<file path="config.mk">
export PLATFORM = ihp-sg13g2
export DESIGN_NAME = usr_deser
export DESIGN_NICKNAME = d
export VERILOG_FILES = /design/src/rtl/usr_pkg.sv /design/src/rtl/usr_deser_shreg.sv /design/src/rtl/usr_deser.sv
export SDC_FILE = /design/constraint.sdc
export NUM_CORES = 1
export LEC_CHECK = 0
export ABC_AREA = 1
export BUFFER_PORTS_ARGS = -buffer_cell sg13g2_buf_1
export CAP_MARGIN = 20
export CORE_AREA = 24 24 87 90
export CTS_CLUSTER_SIZE = 7
export DETAILED_ROUTE_END_ITERATION = 6
export DIE_AREA = 0 0 111 114
export SYNTH_ARGS = -nofsm -noshare
export SYNTH_HDL_FRONTEND = slang
export SYNTH_SLANG_ARGS = --single-unit
</file>
<file path="constraint.sdc">
create_clock -name clk -period 2.1 [get_ports clk]
set_clock_uncertainty 0.1 [all_clocks]
set_input_delay 0.21 -clock clk [delete_from_list [all_inputs] [get_ports clk]]
set_output_delay 0.21 -clock clk [all_outputs]
set_load 0.005 [all_outputs]
</file>
<file path="src/rtl/usr_pkg.sv">
// Shared definitions for the usr serial link (receiver today, transmitter later).
package usr_pkg;

   typedef enum logic [0:0] {
      USR_IDLE = 1'b0,
      USR_RECV = 1'b1
   } usr_state_e;

   localparam logic USR_MSB_FIRST = 1'b0;
   localparam logic USR_LSB_FIRST = 1'b1;

endpackage

</file>
<file path="src/rtl/usr_deser_shreg.sv">
// Shift register, bit-order mux and bit counter for the usr receiver.
// o_word is the value the register takes on a shift, so the top can capture it on the completing edge.
module usr_deser_shreg
   import usr_pkg::*;
#(
   parameter int data_bitsize = 4
) (
   input  logic                    clk,
   input  logic                    reset_n,
   input  logic                    i_start,
   input  logic                    i_shift,
   input  logic                    i_sin,
   input  logic                    i_order,
   output logic [data_bitsize-1:0] o_word,
   output logic                    o_word_done
);

   localparam int CW = $clog2(data_bitsize + 1);

   logic [data_bitsize-1:0] r_shreg;
   logic [CW-1:0]           r_cnt;
   logic [data_bitsize-1:0] w_shifted;
   logic [data_bitsize-1:0] w_first;
   logic [CW-1:0]           w_cnt_inc;

   // A fresh word starts from a clean register so stale bits never leak into it.
   assign w_shifted = (i_order == USR_LSB_FIRST) ? {i_sin, r_shreg[data_bitsize-1:1]}
                                                 : {r_shreg[data_bitsize-2:0], i_sin};
   assign w_first   = (i_order == USR_LSB_FIRST) ? {i_sin, {(data_bitsize-1){1'b0}}}
                                                 : {{(data_bitsize-1){1'b0}}, i_sin};
   assign w_cnt_inc = r_cnt + CW'(1);

   assign o_word      = w_shifted;
   assign o_word_done = i_shift && (w_cnt_inc == CW'(data_bitsize));

   always_ff @(posedge clk or negedge reset_n) begin
      if (!reset_n) begin
         r_shreg <= '0;
         r_cnt   <= '0;
      end else if (i_start) begin
         r_shreg <= w_first;
         r_cnt   <= CW'(1);
      end else if (i_shift) begin
         r_shreg <= w_shifted;
         r_cnt   <= o_word_done ? '0 : w_cnt_inc;
      end
   end

endmodule

</file>
<file path="src/rtl/usr_deser.sv">
// Serial-to-parallel receiver: frame FSM, one-deep output holding register with
// valid/ready handshake, and sticky overrun / framing error flags.
module usr_deser
   import usr_pkg::*;
#(
   parameter int data_bitsize = 4
) (
   input  logic                    clk,
   input  logic                    reset_n,
   input  logic                    sin,
   input  logic                    sin_valid,
   input  logic                    frame_start,
   input  logic                    lsb_first,
   input  logic                    dout_ready,
   input  logic                    clr_err,
   output logic [data_bitsize-1:0] dout,
   output logic                    dout_valid,
   output logic                    overrun,
   output logic                    frame_err
);

   usr_state_e              r_state, w_state_nxt;
   logic                    r_lsb;
   logic [data_bitsize-1:0] r_dout;
   logic                    r_dout_valid;
   logic                    r_overrun;
   logic                    r_frame_err;

   logic                    w_start;
   logic                    w_shift;
   logic                    w_order;
   logic [data_bitsize-1:0] w_word;
   logic                    w_done;
   logic                    w_accept;
   logic                    w_load;
   logic                    w_ovr_ev;
   logic                    w_ferr_ev;

   // frame_start restarts the word in either state, using the freshly presented bit order.
   assign w_start = sin_valid && frame_start;
   assign w_shift = sin_valid && !frame_start && (r_state == USR_RECV);
   assign w_order = w_start ? lsb_first : r_lsb;

   usr_deser_shreg #(
      .data_bitsize (data_bitsize)
   ) u_shreg (
      .clk         (clk),
      .reset_n     (reset_n),
      .i_start     (w_start),
      .i_shift     (w_shift),
      .i_sin       (sin),
      .i_order     (w_order),
      .o_word      (w_word),
      .o_word_done (w_done)
   );

   always_ff @(posedge clk or negedge reset_n) begin
      if (!reset_n) begin
         r_state <= USR_IDLE;
         r_lsb   <= USR_MSB_FIRST;
      end else begin
         r_state <= w_state_nxt;
         if (w_start) r_lsb <= lsb_first;
      end
   end

   always_comb begin
      w_state_nxt = r_state;
      w_ferr_ev   = 1'b0;
      case (r_state)
         USR_IDLE: begin
            if (w_start) w_state_nxt = USR_RECV;
         end
         USR_RECV: begin
            if (w_start) begin
               w_ferr_ev = 1'b1;
            end else if (w_done) begin
               w_state_nxt = USR_IDLE;
            end
         end
         default: w_state_nxt = USR_IDLE;
      endcase
   end

   // A word may load on the same edge the previous one drains.
   assign w_accept = r_dout_valid && dout_ready;
   assign w_load   = w_done && (!r_dout_valid || dout_ready);
   assign w_ovr_ev = w_done && r_dout_valid && !dout_ready;

   always_ff @(posedge clk or negedge reset_n) begin
      if (!reset_n) begin
         r_dout       <= '0;
         r_dout_valid <= 1'b0;
         r_overrun    <= 1'b0;
         r_frame_err  <= 1'b0;
      end else begin
         if (w_load) begin
            r_dout       <= w_word;
            r_dout_valid <= 1'b1;
         end else if (w_accept) begin
            r_dout_valid <= 1'b0;
         end
         r_overrun   <= w_ovr_ev  || (r_overrun   && !clr_err);
         r_frame_err <= w_ferr_ev || (r_frame_err && !clr_err);
      end
   end

   assign dout       = r_dout;
   assign dout_valid = r_dout_valid;
   assign overrun    = r_overrun;
   assign frame_err  = r_frame_err;

endmodule

</file>
### After elaboration in Yosys (flattened, before gate mapping)

Cells that the tools add are included.

| operators by class | value |
|---|---|
| reductions and logical operators | 19 |
| $add $sub $neg | 1 |
| bitwise operators | 1 |
| eq/ne operators | 1 |
| mux-type cells | 15 |

Operator list:

| kind | count |
|---|---|
| $mux W4 | 4 |
| $logic_and A1 B1 Y1 | 10 |
| $mux W3 | 3 |
| $mux W1 | 7 |
| $logic_not A1 Y1 | 4 |
| $reduce_bool A2 Y1 | 2 |
| $add A3 B1 Y3 const B | 1 |
| $eq A3 B3 Y1 const B | 1 |
| $logic_or A1 B1 Y1 | 3 |
| $pmux W1 S2 | 1 |
| $not A1 Y1 | 1 |

| word-level totals | value |
|---|---|
| flip-flop bits (word level) | 16 |
| word-level logic and storage cells | 45 |
| output and inout port bits | 7 |
| input port bits | 8 |

### Logic depth before layout (Yosys ltp)

Gate-level depths: netlist (run 1).

| depth | value |
|---|---|
| depth after elaboration | 7 |
| mapped depth | 7 |
| mapped depth without buffers | 7 |

### Modules after synthesis

A second synthesis (run 1) with hierarchy kept.

| unflattened totals | value |
|---|---|
| cell total of the unflattened synthesis | 91 |
| area total of the unflattened synthesis | 1,440.6 µm² |

By module, submodules not included:

| module | cells each | seq. area each (µm²) | area an instance (µm²) | instances |
|---|---|---|---|---|
| usr_deser_shreg | 51 | 342.9 | 758.4 | 1 |
| usr_deser | 40 | 440.9 | 682.2 | 1 |

### Worst setup path before layout (run 1)

Ideal clock, no wire load.

| timing | value |
|---|---|
| kind | input-to-reg |
| from | input sin_valid |
| to | register r_dout[1] (netlist: dout[1]) |
| buffers on the path | 0 |
| setup slack | 1.231 ns |
| data arrival time | 0.649 ns |
| library setup time | 0.120 ns |
| data required time | 1.880 ns |
| stages on the path | 7 |
| cell sequence | nand2_2 -> nor2_2 -> nand2_2 -> nor2b_2 -> inv_2 -> nand2_1 -> nand2_1 |

| on the way | value |
|---|---|
| longest elaborated chain between the ends | 4 |
| elaborated cells on any way between the ends | 7 |
| classes of those cells | mux (2); reduce/logical (5) |

Ends and longest elaborated chain:

| what | RTL line | RTL |
|---|---|---|
| from (decl) | usr_deser.sv:11 | `input logic sin_valid,` |
| $logic_and A1 B1 Y1 (2 in series) | usr_deser.sv:41 | `assign w_shift = sin_valid && !frame_start && (r_state == USR_RECV);` |
| $logic_and A1 B1 Y1 | usr_deser_shreg.sv:34 | `assign o_word_done = i_shift && (w_cnt_inc == CW'(data_bitsize));` |
| $logic_and A1 B1 Y1 | usr_deser.sv:87 | `assign w_load = w_done && (!r_dout_valid \|\| dout_ready);` |
| to (signal assigned) | usr_deser.sv:98 | `r_dout <= w_word;` |
| to (decl) | usr_deser.sv:24 | `logic [data_bitsize-1:0] r_dout;` |

Parallel ways exist; a longest one is shown, timed or not.
A chain may end at the register's enable or synchronous reset.

### Worst setup path after layout (run 1)

| timing | value |
|---|---|
| from | register r_state |
| to | register r_dout[3] (netlist: dout[3]) |

| on the way | value |
|---|---|
| longest elaborated chain between the ends | 3 |

Ends and longest elaborated chain:

| what | RTL line | RTL |
|---|---|---|
| from (decl) | usr_deser.sv:22 | `usr_state_e r_state, w_state_nxt;` |
| from (signal assigned) | usr_deser.sv:62 | `r_state <= w_state_nxt;` |
| $logic_and A1 B1 Y1 | usr_deser.sv:41 |  |
| $logic_and A1 B1 Y1 | usr_deser_shreg.sv:34 |  |
| $logic_and A1 B1 Y1 | usr_deser.sv:87 |  |

No other way between the ends.

==> metrics.cfg, run 1 <==
[outcome]
status=completed

[placed_design]
portBuffers=14
placed_cell_area_sq_mm=0.001475
dpl.cell_count=104
gp_congestion=0.5008
hpwl_mm=1.797

[layout]
layout_common_cells=nand2_1, dfrbpq_1, buf_1
finalNonFillerCells=109
final_cell_area_sq_mm=0.001520
multi_input_area_sq_um=508.0
seq_area_sq_um=783.8
finalNetCount=119
num_antenna_cells=0
area_delta_synth_final_pct=11.88
layout-drive-gt1-share_pct=12.84
fillers=258
final_common_cell=nand2_1

[critical_path]
critPathRequiredTime_ps=2060
timing.critical_path.cells=nand2_2 -> nor2_2 -> nand2_2 -> nor2b_2 -> inv_2 -> nand2_1 -> nand2_1
arrival_ps=940
crit_path_end_kind=flip-flop
critical_path.slowest_cell=dfrbpq_1
start_kind=flip-flop
critical_path_class=flip-flop to flip-flop
worst-path-max-fanout=6
max_stage_delay_ps=200

[die]
pin_count=15
core_sq_mm=0.003803
die_w_microns=111
tapCellCount=0
start_util_pct=35.73
die_area_sq_mm=0.01265
rows=16
die_h_microns=114

[sta]
drv_fanout=0
timing.final.hold_violations=0
hold_slack_ps=126.7
setup_viol=0
finalMaxSlewViolations=0
slew_headroom_pct=90.28
grt_setup_unrepaired=false
min_period_ps=979.7
fin_setup_tns_ps=0
tightest_slew_ps=243.6
max_freq_mhz=1021
period_share_pct=46.65

[grt]
grt_use_total_pct=2.983
grt_use_metal4_pct=0
grt_pass1_vias=663
use_metal2_pct=7.482
antenna_found_initial=0
grt_max_degree=9
grt_pass1_wl_mm=3.974
grt-ovfl-total=0
busiest_layer=Metal2
use_metal3_pct=4.803

[pwr]
pwr-share-comb_pct=17.1
seqPwrFrac_pct=69.0
swShare_pct=21.43
intPower_w=0.0006187
p_total_w=0.0007876
pwr-share-clk_pct=13.8
p_sw_w=0.0001688
leakage_nw=144.5
ir_drop_v=0.002163
power.density_mw_per_mm2=518.0

[run]
cap_violations=0

[route]
vias_per_cell=5.596
ant_nets=0
drc_errors=0
dr.pass1.iters=4
first_iter_violations=83
totalWireLength_mm=2.275
wl_per_cell_microns=20.87
vias=610

[logic_synthesis]
synth_top_area_cell=dfrbpq_1
synth_area_leaders=dfrbpq_1, nand2_1, nand3_1
syn_area_per_cell_sq_um=15.44
synth_nets=96
synth_warnings=1
synth.top_cell.area_share_pct=57.68
ys_types=15
ys_ff_latch=16
syn-cell-area_sq_mm=0.001359
synthesis.instances=88
ys_seq_area_share_pct=57.68

[cts]
clockBufferDepth=2
clkSinkCount=16
worstSkewPairLatency_ps=180
clock-root-buffer=buf_2
clk_pin_slew_ps=40
h-tree-depth=2
cts_tree=done
cts_buffers=5
ctsResizeCount=0
holdBufCountCts=0
cts_setup_buffers=0

[worst_hold_path]
hold_path_class=input port to flip-flop

==> worst max-delay path: cells and delay by family, from the launching register on <==
kind                   cells  cell delay, ps
buffers and inverters      1              60
and+or+nand+nor            6             510
DFF                        1             200
==> metal layers <==
layer | wire, microns | share of wire, %
Metal5 | 0 | 0
Metal4 | 66 | 2.9
Metal3 | 1115 | 49
Metal2 | 1094 | 48
==> flip-flops by register name, indices dropped and copies added (netlist names) <==
signal	cells
dout	4
dout_valid	1
frame_err	1
overrun	1
r_lsb	1
r_state	1
u_shreg.r_cnt	3
u_shreg.r_shreg	4
==> through the flow <==
stage | setup WS [ps] | utilization, %
floorplan | 1231 | -
global placement | 999.1 | 38.79
detailed placement | 999.3 | 38.79
CTS | 1108 | 39.98
global route | 999.1 | 39.98
finish | 1120 | 39.98
==> worst paths after layout <==
kind	startpoint	to	slack, ps	cells after the start
worst max-delay path	r_state$_DFF_PN0_	dout[3]$_DFFE_PN0P_	1120	7
worst min-delay path	clr_err	overrun$_DFF_PN0_	130	4
worst max register to register	r_state$_DFF_PN0_	dout[3]$_DFFE_PN0P_	1120	7
worst min register to register	u_shreg.r_cnt[2]$_DFFE_PN0P_	u_shreg.r_cnt[2]$_DFFE_PN0P_	180	2
max in group asynchronous	reset_n	dout[1]$_DFFE_PN0P_	1520	2
min in group asynchronous	reset_n	u_shreg.r_cnt[2]$_DFFE_PN0P_	340	2
==> cells by family after synthesis <==
kind of cell / count (synthesis) / synth area share (%)
simple gates: 54 / 33.25
buf+inv: 12 / 4.940
compound gates: 6 / 4.136
flops: 16 / 57.68
==> cells in the mapped netlist (all sizes together) <==
master / count
inv: 12
dfrbpq: 16
a21oi: 3
nor2: 7
nand2: 31
nand4: 1
a22oi: 1
o21ai: 2
nand3: 11
nand2b: 1
nor3: 2
nor2b: 1
==> final cells by class <==
cell class / instances / area share, %
sequential: 16 / 51.55
timing repair buffer: 16 / 7.637
multi-input combinational: 60 / 33.41
clock buffer: 5 / 2.983
inverter: 12 / 4.415
==> power by group through the flow <==
stage	Clock, W	Sequential (W)	Combinational, W
final	0.000109	0.000544	0.000135
after global routing	0.000129	0.000550	0.000160
after CTS	0.000113	0.000545	0.000138
after detailed placement	0	0.000552	0.000134
after global placement	0	0.000549	0.000134
after floorplan	0	0.000547	0.0000832
No activity file was read; power rests on OpenSTA's default activity.
==> inputs of run 2 (changes only) <==
==> constraint.sdc (replaced) <==
create_clock -name clk -period 0.9 [get_ports clk]
set_clock_uncertainty 0.1 [all_clocks]
set_input_delay 0.09 -clock clk [delete_from_list [all_inputs] [get_ports clk]]
set_output_delay 0.09 -clock clk [all_outputs]
set_load 0.005 [all_outputs]
==> metrics.cfg, run 2 (same netlist as run 1, synthesis figures left out) <==
[outcome]
status=completed

[grt]
grt_pass1_wl_mm=3.945
antenna_found_initial=0
grt_use_total_pct=3.040
busiest_layer=Metal2
use_metal3_pct=5.001
use_metal2_pct=7.366
grt_max_degree=9
grt_pass1_vias=675
grt_use_metal4_pct=0.1157
grt-ovfl-total=0

[sta]
timing.final.hold_violations=0
grt_setup_unrepaired=true
setup_viol=0
hold_slack_ps=1.373
finalMaxSlewViolations=0
period_share_pct=98.34
min_period_ps=885.1
drv_fanout=0
tightest_slew_ps=175.6
max_freq_mhz=1130
slew_headroom_pct=93.00

[die]
die_w_microns=111
die_area_sq_mm=0.01265
core_sq_mm=0.003803
pin_count=15
start_util_pct=35.73
die_h_microns=114
tapCellCount=0
rows=16

[critical_path]
cp_top_family=simple AND/OR/NAND/NOR gates
max_stage_delay_ps=200
critPathRequiredTime_ps=860
crit_path_end_kind=flip-flop
critical_path.slowest_cell=dfrbpq_2
timing.critical_path.cells=nand2_2 -> nor2_2 -> nand2_2 -> nor2b_2 -> inv_2 -> nand2_1 -> nand2_1
worst-path-max-fanout=5
arrival_ps=850
start_kind=flip-flop
critical_path_class=flip-flop to flip-flop
critical_path_buf_inv_count=1

[route]
ant_nets=0
dr.pass1.iters=4
totalWireLength_mm=2.334
vias=635
wl_per_cell_microns=20.30
first_iter_violations=35
vias_per_cell=5.522
drc_errors=0

[cts]
clk_pin_slew_ps=50
clkSinkCount=16
cts_buffers=5
clockBufferDepth=2
cts_tree=done
h-tree-depth=2
clock-root-buffer=buf_2
worstSkewPairLatency_ps=180

[placed_design]
gp_congestion=0.5015
placed_cell_area_sq_mm=0.001506
hpwl_mm=1.894
portBuffers=14

[layout]
layout-drive-gt1-share_pct=17.39
finalNetCount=125
final_common_cell=nand2_1
area_delta_synth_final_pct=16.96
layout_common_cells=nand2_1, buf_1, dfrbpq_1
num_antenna_cells=0
final_cell_area_sq_mm=0.001589

[run]
cap_violations=0

[pwr]
ir_drop_v=0.009012
power.density_mw_per_mm2=1178
leakage_nw=141.9

[worst_hold_path]
hold_path_class=input port to flip-flop

run 2: cell type report:
class | instances | area [sq um]
clock buffers | 5 | 45.36
fillers | 253 | 2214
flip-flops and latches | 16 | 785.6
inverters | 12 | 68.95
multi-input cells | 60 | 518.9
repair buffers | 22 | 170.6
run 2: path summary, 6_finish.rpt:
check / cells after the start / slack, ps / startpoint / end
min reg2reg: 2 / 200 / dout[3]$_DFFE_PN0P_ / dout[3]$_DFFE_PN0P_
min in group asynchronous: 2 / 350 / reset_n / u_shreg.r_cnt[2]$_DFFE_PN0P_
max in group asynchronous: 3 / 100 / reset_n / u_shreg.r_shreg[2]$_DFFE_PN0P_
max reg2reg: 7 / 10 / r_state$_DFF_PN0_ / dout[2]$_DFFE_PN0P_
max: 7 / 10 / r_state$_DFF_PN0_ / dout[2]$_DFFE_PN0P_
min: 4 / 1 / clr_err / overrun$_DFF_PN0_
run 2: worst min-delay path: stages:
cell and delay, ps:
buf_1 50, inv_1 40, nand2_1 30, o21ai_1 40
run 2: layer usage:
metal / routed length (microns) / share of wire, %
Metal5: 0 / 0
Metal4: 78 / 3.3
Metal3: 1102 / 47
Metal2: 1153 / 49
run 2: report_power, final:
group	internal (W)	total [W]	switching, W
Combinational	0.000145	0.000340	0.000196
Sequential	0.00121	0.00127	0.0000622
Clock	0.000110	0.000258	0.000148
Total	0.00147	0.00187	0.000406
run 2: through the flow:
stage	util [%]	TNS, ps	std cells	total power, W	worst slack, ps
6_report	41.79	0	115	0.001872	14.92
5_1_grt	41.79	-305.8	115	0.001994	-83.15
4_1_cts	41.65	0	115	0.001886	8.037
3_5_place_dp	39.60	-24.27	108	0.001612	-16.82
3_3_place_gp	39.60	0	108	0.001598	18.59
2_1_floorplan	-	0	88	0.001470	49.64
run 2: repair_timing:
action | 4_1_cts | 5_1_grt
pin swaps | 1 | 0
endpoints found under the hold margin | 1 | 0
setup buffers | 1 | 0
resized for setup | 3 | 2
hold buffers | 1 | 0
endpoints found under the setup margin | 4 | 8
==> inputs of run 3 (changes only) <==
--- a/config.mk
+++ b/config.mk
@@ -12,6 +12,7 @@
 export CTS_CLUSTER_SIZE = 7
 export DETAILED_ROUTE_END_ITERATION = 6
 export DIE_AREA = 0 0 111 114
+export RECOVER_POWER = 100
 export SYNTH_ARGS = -nofsm -noshare
 export SYNTH_HDL_FRONTEND = slang
 export SYNTH_SLANG_ARGS = --single-unit
==> metrics.cfg, run 3 (same netlist as run 1, synthesis figures left out) <==
[pwr]
power.density_mw_per_mm2=1181
p_sw_w=0.0004068
intPower_w=0.001465
p_total_w=0.001872
pwr-share-comb_pct=18.1
seqPwrFrac_pct=68.1
ir_drop_v=0.009004
pwr-share-clk_pct=13.8
swShare_pct=21.73
leakage_nw=142.2

[placed_design]
placed_cell_area_sq_mm=0.001506
dpl.cell_count=108
portBuffers=14
hpwl_mm=1.894
gp_congestion=0.5015

[grt]
grt_max_degree=9
antenna_found_initial=0
grt_use_total_pct=3.040
grt-ovfl-total=0
grt_pass1_vias=675
grt_pass1_wl_mm=3.945

[critical_path]
crit_path_end_kind=flip-flop
crit_path_start=r_state$_DFF_PN0_
rr_endpoint=dout[2]$_DFFE_PN0P_
critPathRequiredTime_ps=870
reg2reg_slack_ps=10
critical_path_class=flip-flop to flip-flop
arrival_ps=850
rr_startpoint=r_state$_DFF_PN0_
reg2regPathDepth=7
worst-path-max-fanout=5
start_kind=flip-flop

[worst_hold_path]
hold_start=clr_err
hold_end=overrun$_DFF_PN0_
holdPathStages=4
hold_path_class=input port to flip-flop

[route]
drc_errors=0
dr.pass1.iters=4
vias=642
vias_per_cell=5.583
ant_nets=0
drt-metal2-wl_mm=1.141
dr_wl_metal4_microns=86
first_iter_violations=34
wl_per_cell_microns=20.34
totalWireLength_mm=2.339
wl_metal3_mm=1.111

[layout]
final_common_cell=nand2_1
layout_common_cells=nand2_1, buf_1, dfrbpq_1
fin_util_pct=41.70
area_delta_synth_final_pct=16.69
finalNetCount=125
finalNonFillerCells=115
num_antenna_cells=0
fillers=252
layout-drive-gt1-share_pct=15.65
final_cell_area_sq_mm=0.001586

[die]
rows=16
die_area_sq_mm=0.01265
core_sq_mm=0.003803
start_util_pct=35.73
tapCellCount=0
pin_count=15
die_h_microns=114
die_w_microns=111

[cts]
h-tree-depth=2
clkSinkCount=16
clockBufferDepth=2
clock-root-buffer=buf_2
clk_pin_slew_ps=50
worstSkewPairLatency_ps=190
cts_tree=done
cts_buffers=5

[sta]
drv_fanout=0
timing.final.hold_violations=1
min_period_ps=885.4
slew_headroom_pct=90.64
hold_slack_ps=-1.166
grt_setup_unrepaired=true
max_freq_mhz=1129
period_share_pct=98.37
fin_setup_tns_ps=0
tightest_slew_ps=234.6
finalMaxSlewViolations=0
setup_viol=0

[run]
cap_violations=0

[outcome]
violations=negative hold slack
status=finished with violations

## run 3: metrics by stage
step / hold WS (ps) / setup WS (ps)
2_1_floorplan: 87.01 / 49.64
3_3_place_gp: 171.2 / 18.59
3_5_place_dp: 174.9 / -16.82
4_1_cts: 0.2609 / 8.037
5_1_grt: 5.498 / -83.15
6_report: -1.166 / 14.65
## run 3: power by group through the flow
stage | combinational (W) | clock (W) | sequential [W]
after global placement | 0.000318 | 0 | 0.00128
final | 0.000338 | 0.000259 | 0.00128
after floorplan | 0.000194 | 0 | 0.00128
after global routing | 0.000403 | 0.000297 | 0.00129
after CTS | 0.000348 | 0.000262 | 0.00128
after detailed placement | 0.000329 | 0 | 0.00128
## run 3: worst max path at each step
| stage | to | slack (ps) | cells after the start |
|---|---|---|---|
| final | dout[2]$_DFFE_PN0P_ | 10 | 7 |
| after floorplan | dout[1]$_DFFE_PN0P_ | 50 | 7 |
| after CTS | dout[0]$_DFFE_PN0P_ | 8 | 7 |
| after detailed placement | dout[0]$_DFFE_PN0P_ | -20 | 7 |
| after global placement | dout[1]$_DFFE_PN0P_ | 20 | 7 |
| after global routing | dout[2]$_DFFE_PN0P_ | -80 | 7 |
## run 3: critical path, cell delays in order, from the launching register on
cell	delay, ps
dfrbpq_2	200
nand2_2	60
nor2_2	90
nand2_2	70
nor2b_2	100
inv_2	60
nand2_1	40
nand2_1	50
## run 3: cell type report
| class | count | area (sq um) | share of cell area, % |
|---|---|---|---|
| Clock buffer | 5 | 45.36 | 2.860 |
| Multi-Input combinational cell | 60 | 518.9 | 32.72 |
| Sequential cell | 16 | 785.6 | 49.54 |
| Timing Repair Buffer | 22 | 168.7 | 10.64 |
| Inverter | 12 | 67.13 | 4.233 |
## run 3: what timing repair did
action / in CTS / in global routing
setup buffers: 1 / 0
setup endpoints to repair: 4 / 8
pin swaps: 1 / 0
endpoints found under the hold margin: 1 / 0
hold buffers: 1 / 0
gates resized for setup: 3 / 2
## run 3: metal layers
metal	share of wire, %	track usage (%)
Metal2	49	7.366
Metal3	47	5.001
Metal4	3.7	0.1157
Metal5	0	0
